$ cat src/rtl/excess3_pkg.sv
// Shared constants and FSM encoding for the excess-3 to binary decoder.
// XS3_OFFSET/XS3_MIN/XS3_MAX bound the legal XS-3 digit codes.
package excess3_pkg;

  localparam logic [3:0] XS3_OFFSET = 4'd3;
  localparam logic [3:0] XS3_MIN    = 4'd3;
  localparam logic [3:0] XS3_MAX    = 4'd12;

  typedef enum logic [1:0] {
    ST_IDLE = 2'd0,
    ST_CONV = 2'd1,
    ST_DONE = 2'd2
  } state_t;

endpackage

$ cat src/rtl/xs3_digit_decode.sv
// Single XS-3 digit decode: value = code - 3 (mod 16), plus an
// out-of-range flag for codes 0..2 and 13..15.
module xs3_digit_decode
  import excess3_pkg::*;
(
  input  logic [3:0] code,
  output logic [3:0] val,
  output logic       invalid
);

  assign val     = code - XS3_OFFSET;
  assign invalid = (code < XS3_MIN) || (code > XS3_MAX);

endmodule

$ cat src/rtl/excess3_to_binary.sv
// Multi-digit XS-3 to binary decoder, MSD first, one digit per clock.
// Define XS3_ERR_CHECK_EN to add the sticky per-word err output.
module excess3_to_binary
  import excess3_pkg::*;
#(
  parameter int NDIG = 3,
  parameter int BW   = 10
) (
  input  logic            clk,
  input  logic            rst,
  input  logic            in_valid,
  output logic            in_ready,
  input  logic [4*NDIG-1:0] din,
  output logic            out_valid,
  input  logic            out_ready,
  output logic [BW-1:0]   dout
`ifdef XS3_ERR_CHECK_EN
  ,
  output logic            err
`endif
);

  localparam int CW = $clog2(NDIG + 1);
  localparam logic [CW-1:0] LAST = CW'(NDIG - 1);

  state_t state, state_nx;

  logic [4*NDIG-1:0] sreg;
  logic [CW-1:0]     cnt;
  logic [BW-1:0]     acc;
  logic [3:0]        dig_val;
  logic              dig_bad;
  logic              accept;
  logic              last;

  assign accept = in_valid && in_ready;
  assign last   = (cnt == LAST);
  assign dout   = acc;

  xs3_digit_decode u_dec (
    .code    (sreg[4*NDIG-1 -: 4]),
    .val     (dig_val),
    .invalid (dig_bad)
  );

  always_ff @(posedge clk or posedge rst) begin
    if (rst) state <= ST_IDLE;
    else     state <= state_nx;
  end

  always_comb begin
    state_nx  = state;
    in_ready  = 1'b0;
    out_valid = 1'b0;
    unique case (state)
      ST_IDLE: begin
        in_ready = 1'b1;
        if (in_valid) state_nx = ST_CONV;
      end
      ST_CONV: begin
        if (last) state_nx = ST_DONE;
      end
      ST_DONE: begin
        out_valid = 1'b1;
        if (out_ready) state_nx = ST_IDLE;
      end
      default: state_nx = ST_IDLE;
    endcase
  end

  // acc*10 as (acc<<3)+(acc<<1), wrapping at BW bits
  always_ff @(posedge clk or posedge rst) begin
    if (rst) begin
      sreg <= '0;
      cnt  <= '0;
      acc  <= '0;
    end else if (accept) begin
      sreg <= din;
      cnt  <= '0;
      acc  <= '0;
    end else if (state == ST_CONV) begin
      sreg <= sreg << 4;
      cnt  <= cnt + CW'(1);
      acc  <= (acc << 3) + (acc << 1) + BW'(dig_val);
    end
  end

`ifdef XS3_ERR_CHECK_EN
  logic err_q;

  always_ff @(posedge clk or posedge rst) begin
    if (rst)                               err_q <= 1'b0;
    else if (accept)                       err_q <= 1'b0;
    else if (state == ST_CONV && dig_bad)  err_q <= 1'b1;
  end

  assign err = err_q;
`else
  logic unused_bad;
  assign unused_bad = dig_bad;
`endif

endmodule

$ cat config.mk
export PLATFORM = asap7
export DESIGN_NAME = excess3_to_binary
export DESIGN_NICKNAME = d
export VERILOG_FILES = /design/src/rtl/excess3_pkg.sv /design/src/rtl/xs3_digit_decode.sv /design/src/rtl/excess3_to_binary.sv
export SDC_FILE = /design/constraint.sdc
export NUM_CORES = 1
export LEC_CHECK = 0
export BUFFER_PORTS_ARGS = -buffer_cell BUFx2_ASAP7_75t_R
export CAP_MARGIN = 20
export CELL_PAD_IN_SITES_DETAIL_PLACEMENT = 0
export CELL_PAD_IN_SITES_GLOBAL_PLACEMENT = 1
export CORE_AREA = 0.8 0.8 8.3 8.5
export CORNER = TC
export CTS_CLUSTER_DIAMETER = 15
export DETAILED_ROUTE_END_ITERATION = 16
export DIE_AREA = 0 0 9.1 9.3
export PLACE_DENSITY_LB_ADDON = 0.1
export SYNTH_ARGS = -nofsm -noshare
export SYNTH_HDL_FRONTEND = slang
export SYNTH_SLANG_ARGS = --single-unit
export TNS_END_PERCENT = 10
$ cat constraint.sdc
# times in ps, capacitances in fF
create_clock -name clk -period 1510 [get_ports clk]
set_clock_uncertainty 10 [all_clocks]
set_input_delay 0 -clock clk [delete_from_list [all_inputs] [get_ports clk]]
set_output_delay 0 -clock clk [all_outputs]
set_load 0.5 [all_outputs]
---- After elaboration in Yosys (flattened, before gate mapping) ----
Index checks and enable logic that the tools add are counted.
W data, S select, Z words.
storage, ports and cells
  bits of input ports ..................... 16
  flip-flop bits (word level) ............. 26
  logic and storage cells ................. 30
  output and inout port bits .............. 12
operators by class
  reductions and logical operators ........ 4
  equal/unequal tests ..................... 6
  $add $sub $neg .......................... 4
  mux-type cells .......................... 12
operators by type and width
  kind                   number
  $mux W12               2
  $mux W10               2
  $add A10 B10 Y10       1
  $add A10 B4 Y10        1
  $mux W2                5
  $ne A2 B2 Y1 const B   3
  $pmux W2 S3            1
  $eq A2 B2 Y1 const B   2
  $sub A4 B2 Y4 const B  1
  $reduce_and A3 Y1      1
  $add A2 B1 Y2 const B  1
  $eq A2 B1 Y1 const B   1
  $logic_not A2 Y1       1
  $mux W1                2
  $reduce_bool A2 Y1     1
  $logic_and A1 B1 Y1    1

---- Longest topological paths before layout ----
Gate-level depths: netlist of run 1.
  depth in word-level cells ............... 4
  mapped depth ............................ 13
  gate-level depth less buffers ........... 13

---- By module ----
A second synthesis of run 1 with hierarchy kept.
unflattened totals
  cells, all modules ...................... 216
  area total of the unflattened synthesis .. 29.481 µm²
by module, submodules not included
  module             sequential area each (µm²)  area each (µm²)  instances  cells an instance
  excess3_to_binary  9.856                       28.431           1          207
  xs3_digit_decode   0.000                       1.050            1          9

---- Worst setup path after synthesis of run 1 ----
OpenSTA, ideal clock, no wires.
  path type ............................... register to register
  start ................................... register sreg[8]
  end ..................................... register acc[9], in the netlist dout[9]
  setup time .............................. 19.0 ps
  arrival ................................. 464.3 ps
  period minus slack after synthesis ...... 493.3 ps
  cell stages (with the launch flop) ...... 14
  path slack .............................. 1016.7 ps
  path buffers ............................ 0
  data required time ...................... 1481.0 ps
  cells stage by stage .................... DFFASRHQNx1 -> INVx1 -> AO21x1 -> XNOR2x2 -> FAx1 -> INVx1 -> FAx1 -> INVx1 -> FAx1 -> AO32x1 -> AOI22x1 -> OA21x2 -> AO31x2 -> AO31x2
between the ends
  longest elaborated chain between the ends .. 4
RTL lines
  what                      line                     source
  start: declaration        excess3_to_binary.sv:28  logic [4*NDIG-1:0] sreg;
  start signal: assignment  excess3_to_binary.sv:78  sreg <= din;
  start signal: assignment  excess3_to_binary.sv:82  sreg <= sreg << 4;
  $sub A4 B2 Y4             xs3_digit_decode.sv:11   assign val = code - XS3_OFFSET;
  $add A10 B4 Y10           excess3_to_binary.sv:84  acc <= (acc << 3) + (acc << 1) + BW'(dig_val);
  $mux W10                  excess3_to_binary.sv:81  end else if (state == ST_CONV) begin
  $mux W10                  excess3_to_binary.sv:77  end else if (accept) begin
  end signal: assignment    excess3_to_binary.sv:84
  end: declaration          excess3_to_binary.sv:30  logic [BW-1:0] acc;
Every way passes these cells. The select of a mux whose other input is x is not followed.
A chain may end at the register's enable or synchronous reset.

---- Worst setup path after layout of run 1 ----
Ends and elaborated chain as after synthesis.

==> results of run 1 <==
area by class of cell:
cell class | count | area, um^2 | area share, %
multi-input cells | 127 | 14.5 | 43.5
flip-flops and latches | 26 | 9.86 | 29.5
repair buffers | 64 | 4.67 | 13.9
well taps | 56 | 1.63 | 4.88
inverters | 32 | 1.40 | 4.18
tie cells | 26 | 1.14 | 3.40
clock buffers | 3 | 0.219 | 0.654
cells in the mapped netlist (all sizes together):
| cell type | instances | area (um^2) |
|---|---|---|
| OR4 | 3 | 0.306 |
| AND3 | 3 | 0.262 |
| TIEHI | 1 | 0.0437 |
| OAI21 | 6 | 0.700 |
| OA21 | 4 | 0.408 |
| AOI21 | 2 | 0.233 |
| BUF | 11 | 0.904 |
| AO32 | 10 | 1.17 |
| NAND2 | 5 | 0.437 |
| OA211 | 2 | 0.233 |
| AO22 | 1 | 0.131 |
| INV | 32 | 1.40 |
| MAJ | 1 | 0.131 |
| DFFASRHQN | 26 | 9.86 |
| OA22 | 3 | 0.437 |
| AO21 | 19 | 1.66 |
| XNOR2 | 16 | 2.58 |
| NAND3 | 1 | 0.160 |
| AND2 | 6 | 0.525 |
| OR2 | 5 | 0.437 |
| XOR2 | 4 | 0.642 |
| FA | 3 | 0.612 |
| NOR2 | 10 | 0.875 |
| OR3 | 16 | 1.40 |
| AO31 | 2 | 0.467 |
| AOI22 | 1 | 0.146 |
| AO221 | 4 | 0.583 |
tightest hold or removal path: stages:
cell and delay [ps]:
BUFx2 15, BUFx2 17, BUFx2 17, AO21x1 19, BUFx2 18
placed cells by master (no fill, tap or decap), types with 2 or more instances in the layout:
| master | instances |
|---|---|
| OA21x2 | 4 |
| TIEHIx1 | 26 |
| AO221x1 | 4 |
| OA211x2 | 2 |
| NAND2x1 | 5 |
| DFFASRHQNx1 | 26 |
| AND3x1 | 3 |
| XOR2x2 | 4 |
| XNOR2x2 | 15 |
| OAI21x1 | 6 |
| OR3x1 | 16 |
| NOR2x1 | 10 |
| AND2x2 | 6 |
| BUFx2 | 67 |
| OR2x2 | 5 |
| OA22x2 | 3 |
| AOI21x1 | 2 |
| AO31x2 | 2 |
| INVx1 | 32 |
| AO32x1 | 10 |
| AO21x1 | 19 |
| OR4x1 | 3 |
| FAx1 | 3 |
registers in the layout, summed over array words and instances, names as in the netlist:
| name | flops |
|---|---|
| sreg | 12 |
| dout | 10 |
| cnt | 2 |
| state | 2 |
worst min-delay path by stage:
stage,start,endpoint,slack (ps),depth (start not counted)
2_1_floorplan,din[0],sreg[0]$_DFFE_PP0P_,-2,1
3_3_place_gp,din[2],sreg[2]$_DFFE_PP0P_,15,2
3_5_place_dp,din[3],sreg[3]$_DFFE_PP0P_,15,2
4_1_cts,din[1],sreg[1]$_DFFE_PP0P_,0.2,5
5_1_grt,din[8],sreg[8]$_DFFE_PP0P_,0.07,5
6_report,din[1],sreg[1]$_DFFE_PP0P_,2,5
routing by layer:
| layer | vias up | track usage [%] | routed length, um |
|---|---|---|---|
| M2 | 1125 | 18.8 | 205 |
| M5 | 0 | 1.85 | 8 |
| M3 | 131 | 16.7 | 268 |
| M1 | 794 | - | - |
| M7 | - | 0 | 0 |
| M6 | 0 | 0 | 0 |
| M4 | 15 | 1.76 | 44 |
metrics by stage:
stage / cells / hold slack, ps / setup slack, ps
floorplan: 222 / -2.10 / 1017
global placement: 294 / 14.5 / 1003
detailed placement: 294 / 15.0 / 994
CTS: 333 / 0.179 / 986
global route: 334 / 0.0744 / 965
finish: 334 / 1.77 / 985
cell families after synthesis:
logic type,share of synthesized area [%]
flops,36.9
other cells,0.164
fa+ha+maj,2.78
simple gates,16.5
buf+inv,8.62
compound gates,23.1
xor+xnor,12.1
==> flow_summary.json, run 1 <==
{
  "syn-cell-area_um2": 26.7,
  "relSlewSlack_pct": 28.3,
  "hold_path_class": "input port to register",
  "cts_buffer_depth": 2,
  "gp_routability_congestion": 0.559,
  "viasPerCell": 6.18,
  "htreeDepth": 1,
  "crit_required_ps": 1536,
  "r2r_end": "dout[9]$_DFFE_PP0P_",
  "postLayoutCellArea_um2": 33.4,
  "ctsHoldBuffers": 36,
  "rows": 28,
  "dieHeight_um": 9.30,
  "wl_per_cell_um": 1.58,
  "fin_nets": 299,
  "tightestPinTransition_ps": 229,
  "post_cts_resized": 0,
  "synth-seq-cells": 26,
  "fill_cells": 321,
  "initial_core_util_pct": 47.5,
  "fin_crit_ps": 525,
  "cp-startpoint": "sreg[8]$_DFFE_PP0P_",
  "cp-end-kind": "register",
  "critical_path.cell_chain": "INVx1 > AO21x1 > XNOR2x2 > FAx1 > INVx1 > FAx1 > INVx1 > FAx1 > AO32x1 > AOI22x1 > OA21x2 > AO31x2 > AO31x2",
  "cp-start-kind": "register",
  "path_clk_slew_ps": 43,
  "die_area_um2": 84.6,
  "netlist_instances": 197,
  "cts.sinks": 26,
  "cpMaxStageDelayCell": "DFFASRHQNx1",
  "worstPathArrival_ps": 551,
  "coreArea_um2": 56.3,
  "path_class": "register to register",
  "cts_tree": "built",
  "finalCritPeriodShare_pct": 34.8,
  "io_buffers": 27,
  "post-dp-hpwl_um": 355,
  "yosys_warnings": 1,
  "first_pass_iters": 2,
  "n_antenna_cell": 0,
  "worst-path-stages": 13,
  "status": "finished, final reports clean",
  "hold_viol_final": 0,
  "grt_max_degree": 27,
  "crit_family": "compound AO/OA/AOI/OAI gates",
  "drive_gt1_share_pct": 39.2,
  "drtIter0Drc": 56,
  "critPathCapture": "dout[9]$_DFFE_PP0P_",
  "fmax_mhz": 1900,
  "drc_errors": 0,
  "die_x_um": 9.10,
  "grt_pass1_wl_um": 869,
  "place_area_um2": 30.5,
  "clk_latency_ps": 51,
  "r2r_cells": 13,
  "rsz0062_at_grt": "no",
  "finalSetupTns_ps": 0,
  "ys_types": 30,
  "wirelength_um": 527,
  "gr-usage-all-layers_pct": 8.06,
  "cts_root_buffer": "BUFx2",
  "slowest_delay_ps": 79,
  "critPathMaxFanout": 7,
  "grt_pass1_vias": 1964,
  "maxCapViolations": 0,
  "syn_area_per_cell_um2": 0.136,
  "fin_util_pct": 59.4,
  "final_max_slew_viol_count": 0,
  "ios": 28,
  "via_count": 2065,
  "area_growth_syn_to_layout_pct": 25.1,
  "drtAntennaViolNets": 0,
  "cts_made_buffers": 3,
  "postCtsSetupBuffers": 0,
  "grt.overflow.total": 0,
  "yosysSeqAreaShare_pct": 36.9,
  "crit_buf_inv": 3,
  "rr_startpoint": "sreg[8]$_DFFE_PP0P_",
  "setup_viol": 0,
  "reg2reg_slack_ps": 985
}
Power of run 1 is left out: the tool's default activity adds up to more than one toggle a clock period on the data nets, which glitch-free logic cannot reach.
==> run 2, diff against run 1 <==
--- a/config.mk
+++ b/config.mk
@@ -9,11 +9,11 @@
 export CAP_MARGIN = 20
 export CELL_PAD_IN_SITES_DETAIL_PLACEMENT = 0
 export CELL_PAD_IN_SITES_GLOBAL_PLACEMENT = 1
-export CORE_AREA = 0.8 0.8 8.3 8.5
+export CORE_AREA = 0.8 0.8 8.6 8.8
 export CORNER = TC
 export CTS_CLUSTER_DIAMETER = 15
 export DETAILED_ROUTE_END_ITERATION = 16
-export DIE_AREA = 0 0 9.1 9.3
+export DIE_AREA = 0 0 9.4 9.6
 export PLACE_DENSITY_LB_ADDON = 0.1
 export SYNTH_ARGS = -nofsm -noshare
 export SYNTH_HDL_FRONTEND = slang
==> constraint.sdc (replaced) <==
# times in ps, capacitances in fF
create_clock -name clk -period 550 [get_ports clk]
set_clock_uncertainty 10 [all_clocks]
set_input_delay 0 -clock clk [delete_from_list [all_inputs] [get_ports clk]]
set_output_delay 0 -clock clk [all_outputs]
set_load 0.5 [all_outputs]
==> run 2 against run 1 <==
- worst setup slack got worse by 960 ps
- die area increased by 6.6%
- non-clock buffer count increased by 7
- utilization decreased by 3.2 points
- design area increased by 2.2%
- final cell count increased by 3.0%
- sequential cell count unchanged
- via count increased by 3.8%
- global-route usage decreased by 0.11 points
- critical path depth unchanged
- first-iteration DRC count decreased by 61%
- register-to-register slack got worse by 960 ps
==> flow_summary.json, run 2 (synthesized netlist as in run 1, its figures left out) <==
{
  "status": "finished, final reports clean",
  "fmax_mhz": 1910,
  "fin_crit_ps": 524,
  "drtIter0Drc": 22,
  "r2r_cells": 13,
  "cts_buffer_depth": 2,
  "finalSetupTns_ps": 0,
  "r2r_end": "dout[9]$_DFFE_PP0P_",
  "via_count": 2144,
  "grtUsagem3_pct": 16.9,
  "area_growth_syn_to_layout_pct": 27.9,
  "path_clk_slew_ps": 44,
  "seq_area_um2": 9.86,
  "grt_pass1_vias": 2040,
  "initial_core_util_pct": 43.9,
  "drive_gt1_share_pct": 40.9,
  "crit_family": "compound AO/OA/AOI/OAI gates",
  "postCtsSetupBuffers": 0,
  "crit_buf_inv": 3,
  "relSlewSlack_pct": 30.7,
  "cp-start-kind": "register",
  "rows": 29,
  "cp-end-kind": "register",
  "ios": 28,
  "reg2reg_slack_ps": 26,
  "gp_routability_congestion": 0.561,
  "io_buffers": 27,
  "hold_path_class": "input port to register",
  "busiest_layer": "M2",
  "drtAntennaViolNets": 0,
  "tightestPinTransition_ps": 222,
  "cts_tree": "built",
  "fill_cells": 359,
  "grt.overflow.total": 0,
  "grtUsagem4_pct": 1.74,
  "cts.sinks": 26,
  "slowest_delay_ps": 79,
  "critPathMaxFanout": 7,
  "grt_pass1_wl_um": 907,
  "viasPerCell": 6.23,
  "grt_max_degree": 27,
  "crit_required_ps": 579,
  "ctsHoldBuffers": 43,
  "cts_made_buffers": 3,
  "coreArea_um2": 60.9,
  "mostFrequentLayoutCells": "BUFx2 (74), INVx1 (32), DFFASRHQNx1 (26), TIEHIx1 (26), AO21x1 (19)",
  "final_max_slew_viol_count": 0,
  "post-dp-hpwl_um": 368,
  "dieHeight_um": 9.60,
  "n_antenna_cell": 0,
  "layout_commonest_cell": "BUFx2",
  "cp-startpoint": "sreg[8]$_DFFE_PP0P_",
  "critPathCapture": "dout[9]$_DFFE_PP0P_",
  "post_cts_resized": 0,
  "hold_viol_final": 0,
  "first_pass_iters": 2,
  "drc_errors": 0,
  "die_area_um2": 90.2,
  "multiInputGateArea_um2": 14.5,
  "maxCapViolations": 0,
  "worstPathArrival_ps": 553,
  "wirelength_um": 547,
  "rr_startpoint": "sreg[8]$_DFFE_PP0P_",
  "path_class": "register to register",
  "worst-path-stages": 13,
  "die_x_um": 9.40,
  "setup_viol": 0,
  "critical_path.cell_chain": "INVx1 > AO21x1 > XNOR2x2 > FAx1 > INVx1 > FAx1 > INVx1 > FAx1 > AO32x1 > AOI22x1 > OA21x2 > AO31x2 > AO31x2",
  "cpMaxStageDelayCell": "DFFASRHQNx1",
  "fin_nets": 306,
  "htreeDepth": 1,
  "grt.m2_usage_pct": 17.7,
  "regMostFlops": "sreg",
  "clk_latency_ps": 52,
  "gr-usage-all-layers_pct": 7.95,
  "finalCritPeriodShare_pct": 95.3,
  "rsz0062_at_grt": "no",
  "wl_per_cell_um": 1.59,
  "largest_reg_flops": 12,
  "cts_root_buffer": "BUFx2"
}
-- run 2: cell count changes in the layout (fill, tap and decap cells not counted) --
cell / change
BUFx2: +7
BUFx8: +1
-- run 2: metrics by stage --
stage / instances / util [%] / setup WS, ps / area [um^2] / hold slack [ps]
global placement: 296 / 50.2 / 42.5 / 30.6 / 14.5
floorplan: 222 / - / 56.7 / 27.8 / -2.10
detailed placement: 296 / 50.2 / 34.1 / 30.6 / 14.7
global route: 344 / 56.2 / 3.44 / 34.2 / 2.69
CTS: 343 / 56.0 / 27.6 / 34.1 / 0.289
finish: 344 / 56.2 / 26.1 / 34.2 / 3.39
-- run 2: routing by layer --
metal	up-vias	routed length [um]
M6	0	0
M2	1222	218
M3	95	283
M1	809	-
M4	18	32
M5	0	13
M7	-	0
-- run 2: final cells by class --
| class | instances | area share, % |
|---|---|---|
| multi-input cells | 127 | 42.5 |
| flip-flops and latches | 26 | 28.8 |
| repair buffers | 71 | 15.1 |
| well taps | 58 | 4.95 |
| inverters | 32 | 4.09 |
| tie cells | 26 | 3.33 |
| clock buffers | 4 | 1.15 |
-- run 2: worst min-delay path by stage --
stage,from,to,slack [ps],depth (start not counted)
3_3_place_gp,din[3],sreg[3]$_DFFE_PP0P_,15,2
5_1_grt,din[9],sreg[9]$_DFFE_PP0P_,3,5
6_report,din[9],sreg[9]$_DFFE_PP0P_,3,5
3_5_place_dp,din[3],sreg[3]$_DFFE_PP0P_,15,2
2_1_floorplan,din[0],sreg[0]$_DFFE_PP0P_,-2,1
4_1_cts,din[8],sreg[8]$_DFFE_PP0P_,0.3,5
-- run 2: worst reg2reg max path, stage by stage, from the launching register on --
cell,delay [ps]
DFFASRHQNx1,79
INVx1,27
AO21x1,26
XNOR2x2,39
FAx1,60
INVx1,22
FAx1,35
INVx1,24
FAx1,30
AO32x1,41
AOI22x1,39
OA21x2,37
AO31x2,22
AO31x2,21
Power of run 2 is left out for the same reason.
==> run 3, diff against run 2 <==
--- a/config.mk
+++ b/config.mk
@@ -9,11 +9,11 @@
 export CAP_MARGIN = 20
 export CELL_PAD_IN_SITES_DETAIL_PLACEMENT = 0
 export CELL_PAD_IN_SITES_GLOBAL_PLACEMENT = 1
-export CORE_AREA = 0.8 0.8 8.6 8.8
+export CORE_AREA = 1 1 8.8 9
 export CORNER = TC
 export CTS_CLUSTER_DIAMETER = 15
 export DETAILED_ROUTE_END_ITERATION = 16
-export DIE_AREA = 0 0 9.4 9.6
+export DIE_AREA = 0 0 9.8 10
 export PLACE_DENSITY_LB_ADDON = 0.1
 export SYNTH_ARGS = -nofsm -noshare
 export SYNTH_HDL_FRONTEND = slang
==> run 3 against run 2 <==
- first-iteration DRC count is 120% higher
- design area is 0.21% lower
- sequential share of layout area grew 0.062 points
- wire length is 2.2% higher
- critical endpoint unchanged
==> flow_summary.json, run 3 (synthesized netlist as in run 1, its figures left out) <==
{
  "status": "finished, final reports clean",
  "regMostFlops": "sreg",
  "largest_reg_flops": 12,
  "drc_errors": 0,
  "gp_routability_congestion": 0.529,
  "fmax_mhz": 1920,
  "clk_latency_ps": 52,
  "cts_tree": "built",
  "grt.overflow.total": 0,
  "postCtsSetupBuffers": 0,
  "htreeDepth": 1,
  "layout_commonest_cell": "BUFx2",
  "fin_nets": 305,
  "drtIter0Drc": 48,
  "grt_pass1_wl_um": 903,
  "initial_core_util_pct": 44.2,
  "cts_buffer_depth": 2,
  "wirelength_um": 559,
  "grt_pass1_vias": 1905,
  "ctsHoldBuffers": 41,
  "final_max_slew_viol_count": 0,
  "die_area_um2": 98.0,
  "crit_required_ps": 579,
  "drive_gt1_share_pct": 40.7,
  "maxCapViolations": 0,
  "hold_viol_final": 0,
  "post_cts_resized": 0,
  "cp-end-kind": "register",
  "critPathMaxFanout": 7,
  "mostFrequentLayoutCells": "BUFx2 (73), INVx1 (32), DFFASRHQNx1 (26), TIEHIx1 (26), AO21x1 (19)",
  "io_buffers": 27,
  "rsz0062_at_grt": "no",
  "drtAntennaViolNets": 0,
  "dieHeight_um": 10,
  "hold_path_class": "input port to register",
  "coreArea_um2": 60.5,
  "finalSetupTns_ps": 0,
  "cts_root_buffer": "BUFx2",
  "setup_viol": 0,
  "finalCritPeriodShare_pct": 94.8,
  "seq_area_um2": 9.86,
  "fill_cells": 339,
  "cp-start-kind": "register",
  "die_x_um": 9.80,
  "post-dp-hpwl_um": 378,
  "viasPerCell": 6.13,
  "reg2reg_slack_ps": 29,
  "rr_startpoint": "sreg[8]$_DFFE_PP0P_",
  "r2r_cells": 13,
  "multiInputGateArea_um2": 14.5,
  "relSlewSlack_pct": 26.9,
  "ios": 28,
  "n_antenna_cell": 0,
  "tightestPinTransition_ps": 234,
  "via_count": 2101,
  "rows": 29,
  "grt_max_degree": 27,
  "worstPathArrival_ps": 550,
  "path_class": "register to register",
  "cts.sinks": 26,
  "first_pass_iters": 4,
  "hold_start": "din[9]",
  "area_growth_syn_to_layout_pct": 27.6,
  "gr-usage-all-layers_pct": 7.11,
  "fin_crit_ps": 521,
  "min_to": "sreg[9]$_DFFE_PP0P_",
  "path_clk_slew_ps": 44,
  "wl_per_cell_um": 1.63,
  "r2r_end": "dout[9]$_DFFE_PP0P_",
  "hold_depth": 5,
  "cts_made_buffers": 3
}
==> run 3: cell types whose count changed in the layout (fill, tap and decap cells not counted) <==
cell,delta
BUFx2,-1
==> run 3: layout make-up <==
| class | count | share of cell area [%] |
|---|---|---|
| inverters | 32 | 4.10 |
| tie cells | 26 | 3.33 |
| well taps | 58 | 4.96 |
| repair buffers | 70 | 15.0 |
| clock buffers | 4 | 1.15 |
| flip-flops and latches | 26 | 28.9 |
| multi-input cells | 127 | 42.6 |
==> run 3: critical path, cell delays in order (launching register included) <==
cell	delay, ps
DFFASRHQNx1	79
INVx1	26
AO21x1	26
XNOR2x2	39
FAx1	60
INVx1	22
FAx1	35
INVx1	23
FAx1	30
AO32x1	41
AOI22x1	38
OA21x2	36
AO31x2	22
AO31x2	21
==> run 3: worst max path at each step <==
| stage | startpoint | endpoint | slack [ps] | cells past startpoint |
|---|---|---|---|---|
| 2_1_floorplan | sreg[8]$_DFFE_PP0P_ | dout[9]$_DFFE_PP0P_ | 57 | 13 |
| 3_3_place_gp | sreg[8]$_DFFE_PP0P_ | dout[9]$_DFFE_PP0P_ | 42 | 13 |
| 3_5_place_dp | sreg[8]$_DFFE_PP0P_ | dout[9]$_DFFE_PP0P_ | 34 | 13 |
| 4_1_cts | sreg[8]$_DFFE_PP0P_ | dout[9]$_DFFE_PP0P_ | 27 | 13 |
| 5_1_grt | sreg[8]$_DFFE_PP0P_ | dout[9]$_DFFE_PP0P_ | 6 | 13 |
| 6_report | sreg[8]$_DFFE_PP0P_ | dout[9]$_DFFE_PP0P_ | 29 | 13 |
==> run 3: through the flow <==
step | cells | setup slack, ps | util [%] | hold WS, ps | area (um^2)
floorplan | 222 | 56.7 | - | -2.10 | 27.8
detailed placement | 296 | 34.0 | 50.6 | 14.9 | 30.6
global route | 343 | 6.17 | 56.4 | 1.21 | 34.1
global placement | 296 | 42.5 | 50.6 | 14.6 | 30.6
CTS | 341 | 27.2 | 56.2 | 1.04 | 34.0
finish | 343 | 28.6 | 56.4 | 2.66 | 34.1
==> run 3: layer usage <==
metal | vias up | GRT usage, % | routed length [um]
M1 | 806 | - | -
M2 | 1178 | 16.3 | 231
M3 | 101 | 14.7 | 279
M4 | 16 | 1.81 | 36
M5 | 0 | 1.44 | 11
M6 | 0 | 0 | 0
M7 | - | 0 | 0
Power of run 3 is left out for the same reason.
